==> src/rtl/lsu_mem_bridge_pkg.sv <==
// Shared definitions for the memory-stage load/store unit: funct3 encodings,
// bus FSM states and access-size decoding.
package lsu_mem_bridge_pkg;

    localparam logic [2:0] LSU_B  = 3'b000;
    localparam logic [2:0] LSU_H  = 3'b001;
    localparam logic [2:0] LSU_W  = 3'b010;
    localparam logic [2:0] LSU_BU = 3'b100;
    localparam logic [2:0] LSU_HU = 3'b101;

    localparam logic [6:0] OPC_LOAD  = 7'b0000011;
    localparam logic [6:0] OPC_STORE = 7'b0100011;

    typedef enum logic [1:0] {
        IDLE = 2'd0,
        REQ  = 2'd1,
        WAIT = 2'd2,
        DONE = 2'd3
    } lsu_state_t;

    typedef enum logic [1:0] {
        SIZE_B = 2'd0,
        SIZE_H = 2'd1,
        SIZE_W = 2'd2
    } lsu_size_t;

    // Any encoding other than byte/half is handled as a full word.
    function automatic lsu_size_t accessSize(input logic [2:0] funct3);
        lsu_size_t size;
        case (funct3)
            LSU_B, LSU_BU: size = SIZE_B;
            LSU_H, LSU_HU: size = SIZE_H;
            default:       size = SIZE_W;
        endcase
        return size;
    endfunction

endpackage

==> src/rtl/lsu_align.sv <==
// Byte-lane alignment helper: store lane steering, misalign detection and
// load data extraction/extension. Purely combinational.
module lsu_align
    import lsu_mem_bridge_pkg::*;
(
    input  logic [2:0]  funct3,
    input  logic [1:0]  addrLo,
    input  logic        isStore,
    input  logic [31:0] wdata,
    output logic [3:0]  be,
    output logic [31:0] wdataLane,
    output logic        misaligned,
    input  logic [2:0]  loadFunct3,
    input  logic [1:0]  loadAddrLo,
    input  logic [31:0] rawData,
    output logic [31:0] loadData
);

    lsu_size_t   reqSize;
    lsu_size_t   loadSize;
    logic [31:0] rawShifted;

    always_comb begin
        reqSize    = accessSize(funct3);
        misaligned = 1'b0;
        be         = 4'b1111;
        wdataLane  = '0;

        case (reqSize)
            SIZE_H:  misaligned = addrLo[0];
            SIZE_W:  misaligned = |addrLo;
            default: misaligned = 1'b0;
        endcase

        if (isStore) begin
            case (reqSize)
                SIZE_B:  be = 4'b0001 << addrLo;
                SIZE_H:  be = 4'b0011 << addrLo;
                default: be = 4'b1111;
            endcase
            wdataLane = wdata << {addrLo, 3'b000};
        end
    end

    // funct3[2] distinguishes the unsigned byte/half loads.
    always_comb begin
        loadSize   = accessSize(loadFunct3);
        rawShifted = rawData >> {loadAddrLo, 3'b000};
        loadData   = rawData;

        case (loadSize)
            SIZE_B:  loadData = loadFunct3[2] ? {24'b0, rawShifted[7:0]}
                                              : {{24{rawShifted[7]}}, rawShifted[7:0]};
            SIZE_H:  loadData = loadFunct3[2] ? {16'b0, rawShifted[15:0]}
                                              : {{16{rawShifted[15]}}, rawShifted[15:0]};
            default: loadData = rawData;
        endcase
    end

endmodule

==> src/rtl/lsu_mem_bridge.sv <==
// Memory-stage load/store unit: turns an M-stage access into a req/gnt/rvalid
// bus transaction, stalling the pipeline until the response (or timeout).
module lsu_mem_bridge
    import lsu_mem_bridge_pkg::*;
#(
    parameter int TIMEOUT_CYCLES = 255,
    parameter int TO_W           = 16
) (
    input  logic        clk,
    input  logic        rst_n,
    input  logic        req_valid_m,
    input  logic        is_store_m,
    input  logic [2:0]  funct3_m,
    input  logic [31:0] addr_m,
    input  logic [31:0] wdata_m,
    output logic        stall_m,
    output logic [31:0] rdata_m,
    output logic        misalign_m,
    output logic        err_m,
    output logic        bus_req,
    output logic        bus_we,
    output logic [31:0] bus_addr,
    output logic [3:0]  bus_be,
    output logic [31:0] bus_wdata,
    input  logic        bus_gnt,
    input  logic        bus_rvalid,
    input  logic [31:0] bus_rdata,
    input  logic        bus_err
);

    localparam logic [TO_W-1:0] TO_LAST = TO_W'(TIMEOUT_CYCLES - 1);

    lsu_state_t      state;
    lsu_state_t      stateNext;
    logic [2:0]      funct3Q;
    logic [1:0]      addrLoQ;
    logic [31:0]     rawQ;
    logic            errQ;
    logic [TO_W-1:0] toCnt;

    logic [3:0]      alignBe;
    logic [31:0]     alignWdata;
    logic            misaligned;
    logic [31:0]     loadData;
    logic            acceptReq;

    lsu_align uAlign (
        .funct3     (funct3_m),
        .addrLo     (addr_m[1:0]),
        .isStore    (is_store_m),
        .wdata      (wdata_m),
        .be         (alignBe),
        .wdataLane  (alignWdata),
        .misaligned (misaligned),
        .loadFunct3 (funct3Q),
        .loadAddrLo (addrLoQ),
        .rawData    (rawQ),
        .loadData   (loadData)
    );

    assign acceptReq = req_valid_m && !misaligned;

    always_ff @(posedge clk or negedge rst_n) begin
        if (!rst_n) begin
            state <= IDLE;
        end else begin
            state <= stateNext;
        end
    end

    // Stall is raised combinationally in IDLE so the pipeline freezes on the
    // very cycle the access is first seen.
    always_comb begin
        stateNext  = state;
        bus_req    = 1'b0;
        stall_m    = 1'b0;
        misalign_m = 1'b0;
        err_m      = 1'b0;
        rdata_m    = '0;

        case (state)
            IDLE: begin
                stall_m    = acceptReq;
                misalign_m = rst_n && req_valid_m && misaligned;
                if (acceptReq) begin
                    stateNext = REQ;
                end
            end
            REQ: begin
                bus_req = 1'b1;
                stall_m = 1'b1;
                if (bus_gnt) begin
                    stateNext = bus_rvalid ? DONE : WAIT;
                end
            end
            WAIT: begin
                stall_m = 1'b1;
                if (bus_rvalid || (toCnt == TO_LAST)) begin
                    stateNext = DONE;
                end
            end
            DONE: begin
                err_m     = errQ;
                rdata_m   = loadData;
                stateNext = IDLE;
            end
            default: stateNext = IDLE;
        endcase
    end

    // Request attributes are latched on acceptance and held for the whole
    // transaction; stores never return data, so rawQ stays zero for them.
    always_ff @(posedge clk or negedge rst_n) begin
        if (!rst_n) begin
            funct3Q   <= '0;
            addrLoQ   <= '0;
            rawQ      <= '0;
            errQ      <= 1'b0;
            toCnt     <= '0;
            bus_we    <= 1'b0;
            bus_addr  <= '0;
            bus_be    <= '0;
            bus_wdata <= '0;
        end else begin
            case (state)
                IDLE: begin
                    if (acceptReq) begin
                        funct3Q   <= funct3_m;
                        addrLoQ   <= addr_m[1:0];
                        bus_we    <= is_store_m;
                        bus_addr  <= {addr_m[31:2], 2'b00};
                        bus_be    <= alignBe;
                        bus_wdata <= alignWdata;
                        rawQ      <= '0;
                        errQ      <= 1'b0;
                        toCnt     <= '0;
                    end
                end
                REQ: begin
                    if (bus_gnt && bus_rvalid) begin
                        rawQ <= bus_we ? '0 : bus_rdata;
                        errQ <= bus_err;
                    end
                end
                WAIT: begin
                    if (bus_rvalid) begin
                        rawQ <= bus_we ? '0 : bus_rdata;
                        errQ <= bus_err;
                    end else if (toCnt == TO_LAST) begin
                        rawQ <= '0;
                        errQ <= 1'b1;
                    end else begin
                        toCnt <= toCnt + 1'b1;
                    end
                end
                default: ;
            endcase
        end
    end

endmodule

==> config.mk <==
export PLATFORM = asap7
export DESIGN_NAME = lsu_mem_bridge
export DESIGN_NICKNAME = d
export VERILOG_FILES = /design/src/rtl/lsu_mem_bridge_pkg.sv /design/src/rtl/lsu_align.sv /design/src/rtl/lsu_mem_bridge.sv
export SDC_FILE = /design/constraint.sdc
export NUM_CORES = 1
export LEC_CHECK = 0
export BUFFER_PORTS_ARGS = -buffer_cell BUFx2_ASAP7_75t_R
export CORE_AREA = 2 2 21 21.2
export CORNER = WC
export DETAILED_ROUTE_END_ITERATION = 10
export DIE_AREA = 0 0 23 23.2
export PLACE_DENSITY = 0.63
export SETUP_SLACK_MARGIN = 20.0
export SLEW_MARGIN = 20
export SYNTH_ARGS = -nofsm -noshare
export SYNTH_HDL_FRONTEND = slang
export SYNTH_SLANG_ARGS = --single-unit
export TNS_END_PERCENT = 1
==> constraint.sdc <==
# times in ps, capacitances in fF
create_clock -name clk -period 600 [get_ports clk]
set_clock_uncertainty 5 [all_clocks]
set_input_delay 120 -clock clk [delete_from_list [all_inputs] [get_ports clk]]
set_output_delay 120 -clock clk [all_outputs]
set_load 5 [all_outputs]
==> results of run 1 <==
==> sequential cells by signal, summed over array words and instances, names as in the netlist <==
name and count:
addrLoQ 2, bus_addr 30, bus_be 4, bus_wdata 32, bus_we 1, errQ 1
funct3Q 3, rawQ 32, state 2, toCnt 16
==> stage by stage <==
step / worst slack, ps / power, mW / std cells / utilization [%] / setup TNS [ps]
floorplan: 67.5 / 0.751 / 937 / - / 0
global placement: 46.9 / 0.836 / 1215 / 35.2 / 0
detailed placement: 43.9 / 0.839 / 1215 / 35.2 / 0
CTS: -21.0 / 1.08 / 1250 / 37.6 / -479
global route: -33.4 / 1.12 / 1250 / 37.7 / -842
finish: -16.9 / 1.08 / 1250 / 37.7 / -392
==> Yosys cell counts (3+ instances only) <==
| master | number | area (um^2) |
|---|---|---|
| NOR2x1 | 34 | 2.97 |
| NOR3x1 | 3 | 0.481 |
| BUFx6f | 3 | 0.437 |
| OAI22x1 | 12 | 1.75 |
| OR3x1 | 7 | 0.612 |
| BUFx3 | 29 | 2.54 |
| AO22x1 | 22 | 2.89 |
| AO21x1 | 104 | 9.10 |
| AOI21x1 | 10 | 1.17 |
| BUFx2 | 64 | 4.67 |
| OR2x2 | 14 | 1.22 |
| AND3x1 | 38 | 3.32 |
| DFFASRHQNx1 | 123 | 46.6 |
| OR4x1 | 10 | 1.02 |
| AND2x2 | 63 | 5.51 |
| AO32x1 | 33 | 3.85 |
| OA21x2 | 42 | 4.29 |
| INVx1 | 122 | 5.34 |
| AOI211x1 | 3 | 0.525 |
| NAND2x1 | 36 | 3.15 |
| OA211x2 | 35 | 4.08 |
==> power by group through the flow <==
stage,Sequential (mW),Combinational [mW],Clock [mW]
final,0.298,0.564,0.216
after global routing,0.302,0.591,0.226
after CTS,0.298,0.565,0.219
after detailed placement,0.301,0.538,0
after global placement,0.301,0.536,0
after floorplan,0.294,0.457,0
==> repair_timing <==
action                     in CTS  in global routing
resized for setup              99                 10
setup endpoints to repair      33                 33
gates cloned                    1                  0
setup buffers                   1                  0
hold endpoints to repair        4                  0
hold buffers                    1                  0
pin swaps                      12                  4
==> layer usage <==
layer  GRT usage (%)  vias to the layer above
M7                 0                        -
M6                 0                        0
M5              2.95                        2
M4              2.68                      152
M3              12.7                      641
M2              14.8                     4623
M1                 -                     3151
==> cell type report <==
type                            instances  area share, %
Tie cell                              125           4.06
Clock buffer                           26           3.63
Timing Repair Buffer                  236           15.2
Multi-Input combinational cell        472           34.9
Clock inverter                          6          0.553
Tap cell                              140           3.03
Inverter                              122           3.98
Sequential cell                       123           34.7
==> worst max path at each step <==
stage / cells past startpoint / end / slack, ps / start
final: 7 / rdata_m[25] / -17 / addrLoQ[1]$_DFFE_PN0P_
after global routing: 7 / rdata_m[26] / -33 / addrLoQ[1]$_DFFE_PN0P_
after CTS: 7 / rdata_m[25] / -21 / addrLoQ[1]$_DFFE_PN0P_
after detailed placement: 6 / rdata_m[11] / 44 / addrLoQ[1]$_DFFE_PN0P_
after global placement: 6 / rdata_m[11] / 47 / addrLoQ[1]$_DFFE_PN0P_
after floorplan: 7 / rdata_m[21] / 68 / addrLoQ[0]$_DFFE_PN0P_
==> worst register-to-register path: stages, from the launching register on <==
cell and delay, ps:
DFFASRHQNx1 115, OR4x1 76, OR5x1 87, OR3x1 74, AO21x2 100, AO32x1 84
==> kinds of logic (layout without fill, tap and decap cells) <==
| logic type | after synthesis | count (layout) | share of synthesized area [%] |
|---|---|---|---|
| buf+inv | 218 | 390 | 12.2 |
| compound gates | 264 | 265 | 26.4 |
| other cells | 2 | 125 | 0.0822 |
| simple gates | 207 | 207 | 17.5 |
| flops | 123 | 123 | 43.8 |
==> out/results.ini, run 1 <==
[run]
max_cap_viol_count=0

[die]
rows=70
core_um2=357
die_h_um=23.2
start_util_pct=29.8
die_w_um=23
pin_count=211
die_area_um2=534

[timing]
slew_headroom_pct=35.5
timing.final.crit_share_pct=103
min_period_ps=617
setup_ws_ps=-16.9
rsz0062_at_grt=yes
setup_viol=30
final_hold_viol_count=0
hold_slack_ps=17.6
drv_slew=0
max_freq_mhz=1620
tightest_slew_ps=206

[logic_synthesis]
avgSynthCellArea_um2=0.131
netlist_instances=814
ys_types=28
syn-cell-area_um2=106
ys_warn_count=1
yosysSeqAreaShare_pct=43.8
synth_seq_cells=123
synth_ff_type=DFFASRHQNx1
synthArstFlopShare_pct=100

[power_and_ir_drop]
pwr-share-comb_pct=52.3
intPower_uw=625
switching_share_pct=41.9
clock_power_share_pct=20.1
p_per_area_nw_per_um2=8010
seqPwrFrac_pct=27.6
vdd_ir_drop_max_mv=2.21
leakage_nw=1530
p_sw_uw=452

[critical_path]
cp_max_fo=8
cp-start-kind=flop
cp.required_ps=475
worstSetupPathType=flop to output port
reg2reg_slack_ps=46
cp_top_family=compound AO/OA/AOI/OAI gates
worstRegToRegCells=5
arrival_ps=492
reg2reg_to=rawQ[25]$_DFFE_PN0P_
crit_buf_inv=2
slowest_delay_ps=86
cp-end-kind=output port
crit_path_top_delay_cell=DFFASRHQNx1
reg2reg_from=toCnt[4]$_DFFE_PN0P_
path_cells=BUFx6f, NAND2x2, OA211x2, OA21x2, AO21x2, OA21x2, BUFx6f

[drt]
wl_m2_um=1120
viasPerCell=6.86
routed-wl-m4_um=333
routed_wirelength_um=3050
drc_errors=0
first_pass_iters=4
drtAntennaViolNets=0
wl_m3_um=1380
avgRoutedWirePerCell_um=2.44
vias=8569
drtIter0Drc=219

[status]
outcome=finished, violations left
violations=setup timing

[cells_and_area]
fillCellCount=1729
mostFrequentLayoutCells=190 x BUFx2, 123 x DFFASRHQNx1, 123 x TIEHIx1
layout-drive-gt1-share_pct=38.6
nNetsFinal=1203
antenna_cells=0
multi_input_area_um2=47.0
layout_commonest_cell=BUFx2
fin_area_um2=135
regArea_um2=46.6
area_growth_syn_to_layout_pct=26.5

[clock_network]
clockBufferDepth=2
insertion_delay_ps=123
cts_tree=done
cts_buffers=17
clock_sinks=123
h-tree-depth=4
path_clk_slew_ps=25
root_buffer=BUFx4

[global_route]
grt.total_usage_pct=6.75
grt_first_pass_wirelength_um=4550
grt_pass1_vias=7692
grt_overflow=0
grt_max_degree=64

[place]
place_area_um2=126
port_buffers=208
place.gp.congestion=0.567
dp_hpwl_um=2330

[worst_hold_path]
holdCritPathClass=input port to async pin

No activity file was read; power rests on OpenSTA's default activity.
==> inputs of run 2 (changes only) <==
--- a/config.mk
+++ b/config.mk
@@ -6,12 +6,14 @@
 export NUM_CORES = 1
 export LEC_CHECK = 0
 export BUFFER_PORTS_ARGS = -buffer_cell BUFx2_ASAP7_75t_R
+export CELL_PAD_IN_SITES_DETAIL_PLACEMENT = 0
+export CELL_PAD_IN_SITES_GLOBAL_PLACEMENT = 1
 export CORE_AREA = 2 2 21 21.2
 export CORNER = WC
 export DETAILED_ROUTE_END_ITERATION = 10
 export DIE_AREA = 0 0 23 23.2
-export PLACE_DENSITY = 0.63
-export SETUP_SLACK_MARGIN = 20.0
+export PLACE_DENSITY = 0.74
+export RECOVER_POWER = 25
 export SLEW_MARGIN = 20
 export SYNTH_ARGS = -nofsm -noshare
 export SYNTH_HDL_FRONTEND = slang
==> out/results.ini, run 2 (synthesis results as in run 1) <==
[drt]
vias=8528  ; was 8,569
first_pass_iters=4  ; unchanged
drtAntennaViolNets=0  ; unchanged
drtIter0Drc=192  ; was 219
drc_errors=0  ; unchanged
avgRoutedWirePerCell_um=2.48  ; was 2.44 um
viasPerCell=6.85  ; was 6.86
routed_wirelength_um=3090  ; was 3050 um

[critical_path]
cp_max_fo=18  ; was 8
slowest_delay_ps=114  ; was 86 ps
cp-start-kind=flop  ; unchanged
arrival_ps=523  ; was 492 ps
cp_common_cell=AO22x1
reg2reg_slack_ps=57  ; was 46 ps
cp_top_family=compound AO/OA/AOI/OAI gates  ; unchanged
path_cells=BUFx5, AND2x2, AO22x1, AO22x1, OA21x2, BUFx2  ; was BUFx6f, NAND2x2, OA211x2, OA21x2, AO21x2, OA21x2, BUFx6f
reg2reg_from=toCnt[7]$_DFFE_PN0P_  ; was toCnt[4]$_DFFE_PN0P_
cp-startpoint=addrLoQ[1]$_DFFE_PN0P_  ; unchanged
crit_path_top_delay_cell=DFFASRHQNx1  ; unchanged
crit_buf_inv=2  ; unchanged
worstSetupPathType=flop to output port  ; unchanged
cp.required_ps=475  ; about the same
cp-end-kind=output port  ; unchanged

[clock_network]
h-tree-depth=4  ; unchanged
cts_buffers=17  ; unchanged
root_buffer=BUFx4  ; unchanged
clock_sinks=123  ; unchanged
cts_tree=done  ; unchanged
insertion_delay_ps=124  ; was 123 ps
clockBufferDepth=2  ; unchanged
path_clk_slew_ps=22  ; was 25 ps

[worst_hold_path]
holdCritPathClass=input port to flop  ; was input port to async pin
min_from=funct3_m[2]

[status]
outcome=finished, violations left  ; unchanged
violations=slew limit, setup timing  ; was setup timing

[global_route]
grt_first_pass_wirelength_um=4540  ; was 4550 um
grt_pass1_vias=7653  ; was 7,692
grt_overflow=0  ; unchanged
grt.total_usage_pct=6.76  ; was 6.75%
grt_max_degree=74  ; was 64

[power_and_ir_drop]
p_per_area_nw_per_um2=7900  ; was 8010 nW/um^2
power.total_mw=1.04  ; was 1.08 mW
vdd_ir_drop_max_mv=2.06  ; was 2.21 mV
leakage_nw=1440  ; was 1530 nW

[timing]
rsz0062_at_grt=yes  ; unchanged
min_period_ps=648  ; was 617 ps
tightest_slew_ps=505  ; was 206 ps
setup_viol=32  ; was 30
drv_slew=74  ; was 0
final.setup.tns_ps=-1181  ; was -392 ps
slew_headroom_pct=-57.8  ; was 35.5%
timing.final.crit_share_pct=108  ; was 103%
max_freq_mhz=1540  ; was 1620 MHz
final_hold_viol_count=0  ; unchanged
setup_ws_ps=-48.1  ; was -16.9 ps

[die]
pin_count=211  ; unchanged
core_um2=357  ; unchanged
rows=70  ; unchanged
die_area_um2=534  ; unchanged
die_h_um=23.2  ; unchanged
start_util_pct=29.8  ; unchanged
die_w_um=23  ; unchanged

[cells_and_area]
mostFrequentLayoutCells=200 x BUFx2, 123 x DFFASRHQNx1, 123 x TIEHIx1  ; was 190 x BUFx2, 123 x DFFASRHQNx1, 123 x TIEHIx1
layout_commonest_cell=BUFx2  ; unchanged
fin_area_um2=132  ; was 135 um^2
area_growth_syn_to_layout_pct=24.1  ; was 26.5%
nNetsFinal=1198  ; was 1,203
layout-drive-gt1-share_pct=38.3  ; was 38.6%
reg.largest.list=bus_wdata x32, rawQ x32, bus_addr x30  ; unchanged
final_core_util_pct=36.9  ; was 37.7%
antenna_cells=0  ; unchanged

[place]
place.gp.congestion=0.575  ; was 0.567
dp_hpwl_um=2340  ; was 2330 um
place_area_um2=125  ; was 126 um^2
port_buffers=208  ; unchanged
place_ws_ps=13.5  ; was 43.9 ps

[run]
max_cap_viol_count=0  ; unchanged

run 2: changes by cell type in the layout (fill, tap and decap cells not counted), sizes merged:
cell  change
INV       +6
BUF      -11
run 2: path summary, 6_finish.rpt:
check                                      endpoint  cells past startpoint
setup reg to reg               rawQ[24]$_DFFE_PN0P_                      5
hold / removal               funct3Q[2]$_DFFE_PN0P_                      2
hold reg to reg               bus_be[0]$_DFFE_PN0P_                      1
min in group asynchronous  bus_addr[22]$_DFFE_PN0P_                      2
max in group asynchronous  bus_wdata[4]$_DFFE_PN0P_                      3
setup / recovery                        rdata_m[10]                      6
run 2: through the flow:
stage,std cells,hold slack (ps)
3_3_place_gp,1210,79.2
6_report,1245,21.8
5_1_grt,1245,14.0
4_1_cts,1245,17.0
2_1_floorplan,937,75.5
3_5_place_dp,1210,80.4
run 2: routing by layer:
metal | vias to the layer above | track usage (%) | wire length [um]
M1 | 3141 | - | -
M2 | 4647 | 14.5 | 1140
M3 | 583 | 12.7 | 1390
M4 | 157 | 2.90 | 319
M5 | 0 | 3.24 | 245
M6 | 0 | 0 | 0
M7 | - | 0 | 0
run 2: final cells by class:
cell class	count	area, um^2
fill	1795	225
multi-input combinational	472	46.9
sequential	123	46.6
timing repair buffer	231	18.5
tie	125	5.47
inverter	122	5.34
tap	140	4.08
clock buffer	20	3.82
clock inverter	12	1.28
run 2: worst register-to-register path, delay by kind of cell, from the launching register on:
family | cells | stage delay [ps]
compound gates | 2 | 184
flops | 1 | 116
simple gates | 3 | 226
run 2: repair_timing:
action                                 4_1_cts  5_1_grt
cloned                                       1        0
setup buffers                                1        0
resized for setup                           60        4
hold buffers                                 1        0
endpoints found under the hold margin        8        0
setup endpoints to repair                   32       34
pin swaps                                    2        0
run 2: where the power goes:
part / leakage [nW] / switching [mW] / internal, mW
sequential: 258 / 0.0410 / 0.259
combinational: 1080 / 0.324 / 0.219
clock: 95.5 / 0.0870 / 0.111
==> inputs of run 3 (changes only) <==
--- a/config.mk
+++ b/config.mk
@@ -13,7 +13,6 @@
 export DETAILED_ROUTE_END_ITERATION = 10
 export DIE_AREA = 0 0 23 23.2
 export PLACE_DENSITY = 0.74
-export RECOVER_POWER = 25
 export SLEW_MARGIN = 20
 export SYNTH_ARGS = -nofsm -noshare
 export SYNTH_HDL_FRONTEND = slang
==> out/results.ini, run 3 (synthesis results as in run 1) <==
[global_route]
grt_overflow=0  ; unchanged
grt_first_pass_wirelength_um=4540  ; unchanged
grt.total_usage_pct=6.76  ; unchanged
grt_pass1_vias=7653  ; unchanged
grt_max_degree=74  ; unchanged

[timing]
setup_viol=32  ; unchanged
max_freq_mhz=1540  ; unchanged
min_period_ps=648  ; unchanged
setup_ws_ps=-48.1  ; unchanged
tightest_slew_ps=224  ; was 505 ps
final.setup.tns_ps=-1181  ; unchanged
final_hold_viol_count=0  ; unchanged
slew_headroom_pct=30.1  ; was -57.8%
drv_slew=0  ; was 74
rsz0062_at_grt=yes  ; unchanged
timing.final.crit_share_pct=108  ; unchanged

[die]
die_h_um=23.2  ; unchanged
pin_count=211  ; unchanged
core_um2=357  ; unchanged
die_w_um=23  ; unchanged
start_util_pct=29.8  ; unchanged
die_area_um2=534  ; unchanged
rows=70  ; unchanged

[power_and_ir_drop]
p_per_area_nw_per_um2=7890  ; was 7900 nW/um^2
vdd_ir_drop_max_mv=2.06  ; unchanged
power.total_mw=1.04  ; about the same
leakage_nw=1440  ; about the same

[critical_path]
crit_path_top_delay_cell=DFFASRHQNx1  ; unchanged
worstSetupPathType=flop to output port  ; unchanged
slowest_delay_ps=114  ; about the same
reg2reg_slack_ps=57  ; about the same
worstRegToRegCells=5  ; unchanged
cp-start-kind=flop  ; unchanged
reg2reg_to=rawQ[24]$_DFFE_PN0P_  ; unchanged
cp_common_cell=AO22x1  ; unchanged
cp-end-kind=output port  ; unchanged
cp.required_ps=475  ; about the same
cp_max_fo=18  ; unchanged
path_cells=BUFx5, AND2x2, AO22x1, AO22x1, OA21x2, BUFx2  ; unchanged
reg2reg_from=toCnt[7]$_DFFE_PN0P_  ; unchanged
arrival_ps=523  ; about the same

[drt]
routed-wl-m4_um=319  ; unchanged
vias=8528  ; unchanged
routed_wirelength_um=3090  ; unchanged
first_pass_iters=4  ; unchanged
drtAntennaViolNets=0  ; unchanged
drtIter0Drc=192  ; unchanged
viasPerCell=6.85  ; unchanged
wl_m3_um=1390  ; unchanged
drc_errors=0  ; unchanged
avgRoutedWirePerCell_um=2.48  ; unchanged
wl_m2_um=1140  ; about the same
top_layer_used=M5  ; unchanged

[cells_and_area]
reg.largest.list=bus_wdata x32, rawQ x32, bus_addr x30  ; unchanged
regArea_um2=46.6  ; unchanged
layout_commonest_cell=BUFx2  ; unchanged
multi_input_area_um2=46.9  ; unchanged
final_core_util_pct=37.0  ; was 36.9%
area_growth_syn_to_layout_pct=24.2  ; was 24.1%
layout-drive-gt1-share_pct=38.3  ; unchanged
mostFrequentLayoutCells=198 x BUFx2, 123 x DFFASRHQNx1, 123 x TIEHIx1  ; was 200 x BUFx2, 123 x DFFASRHQNx1, 123 x TIEHIx1
fillCellCount=1795  ; unchanged
nNetsFinal=1198  ; unchanged
antenna_cells=0  ; unchanged
final_cells=1245  ; unchanged

[status]
outcome=finished, violations left  ; unchanged
violations=setup timing  ; was slew limit, setup timing

[place]
place_inst=1210  ; unchanged
port_buffers=208  ; unchanged
place.gp.congestion=0.575  ; unchanged
place_ws_ps=13.5  ; unchanged
dp_hpwl_um=2340  ; unchanged

[clock_network]
clock_sinks=123  ; unchanged
h-tree-depth=4  ; unchanged
insertion_delay_ps=124  ; about the same
clockBufferDepth=2  ; unchanged
cts_buffers=17  ; unchanged
cts_tree=done  ; unchanged
root_buffer=BUFx4  ; unchanged
path_clk_slew_ps=26  ; was 22 ps

[run]
max_cap_viol_count=0  ; unchanged

[worst_hold_path]
holdCritPathClass=input port to async pin  ; was input port to flop

-- run 3: cell types whose count changed in the layout (fill, tap and decap cells not counted) --
cell / change
BUFx2: -2
BUFx5: +2
-- run 3: cell type report --
| type | count | area share [%] |
|---|---|---|
| tie | 125 | 4.14 |
| clock buffer | 20 | 2.89 |
| timing repair buffer | 231 | 14.1 |
| inverter | 122 | 4.04 |
| clock inverter | 12 | 0.972 |
| multi-input combinational | 472 | 35.5 |
| sequential | 123 | 35.3 |
| tap | 140 | 3.09 |
-- run 3: what timing repair did --
action,4_1_cts,5_1_grt
pin swaps,2,0
cloned,1,0
endpoints found under the hold margin,8,0
setup endpoints to repair,32,34
resized for setup,60,4
setup buffers,1,0
hold buffers,1,0
-- run 3: worst max path at each step --
stage                     depth (start not counted)                   start  slack (ps)           to
after floorplan                                   7  addrLoQ[0]$_DFFE_PN0P_          68  rdata_m[21]
after global placement                            6  addrLoQ[1]$_DFFE_PN0P_          21  rdata_m[25]
after detailed placement                          6  addrLoQ[1]$_DFFE_PN0P_          13  rdata_m[26]
after CTS                                         7  addrLoQ[1]$_DFFE_PN0P_         -50  rdata_m[26]
after global routing                              6  addrLoQ[1]$_DFFE_PN0P_         -68  rdata_m[10]
final                                             6  addrLoQ[1]$_DFFE_PN0P_         -48  rdata_m[10]
-- run 3: power by group --
| part | leakage [nW] | internal, mW | switching, mW | total [mW] |
|---|---|---|---|---|
| clock network | 95.5 | 0.111 | 0.0870 | 0.198 |
| logic | 1090 | 0.219 | 0.324 | 0.544 |
| registers | 258 | 0.259 | 0.0410 | 0.300 |
-- run 3: critical path: cells and delay by family, from the launching register on --
family          cells  cell delay, ps
flops               1             114
compound gates      3             122
buf+inv             2             110
simple gates        1              53
-- run 3: metal layers --
metal	GRT usage, %	vias to the layer above
M7	0	-
M6	0	0
M5	3.24	0
M4	2.90	157
M3	12.7	583
M2	14.5	4647
M1	-	3141
-- run 3: metrics by stage --
| step | area, um^2 | hold slack, ps |
|---|---|---|
| detailed placement | 125 | 80.4 |
| CTS | 132 | 17.0 |
| floorplan | 112 | 75.5 |
| global placement | 125 | 79.2 |
| global route | 132 | 12.3 |
| finish | 132 | 16.2 |
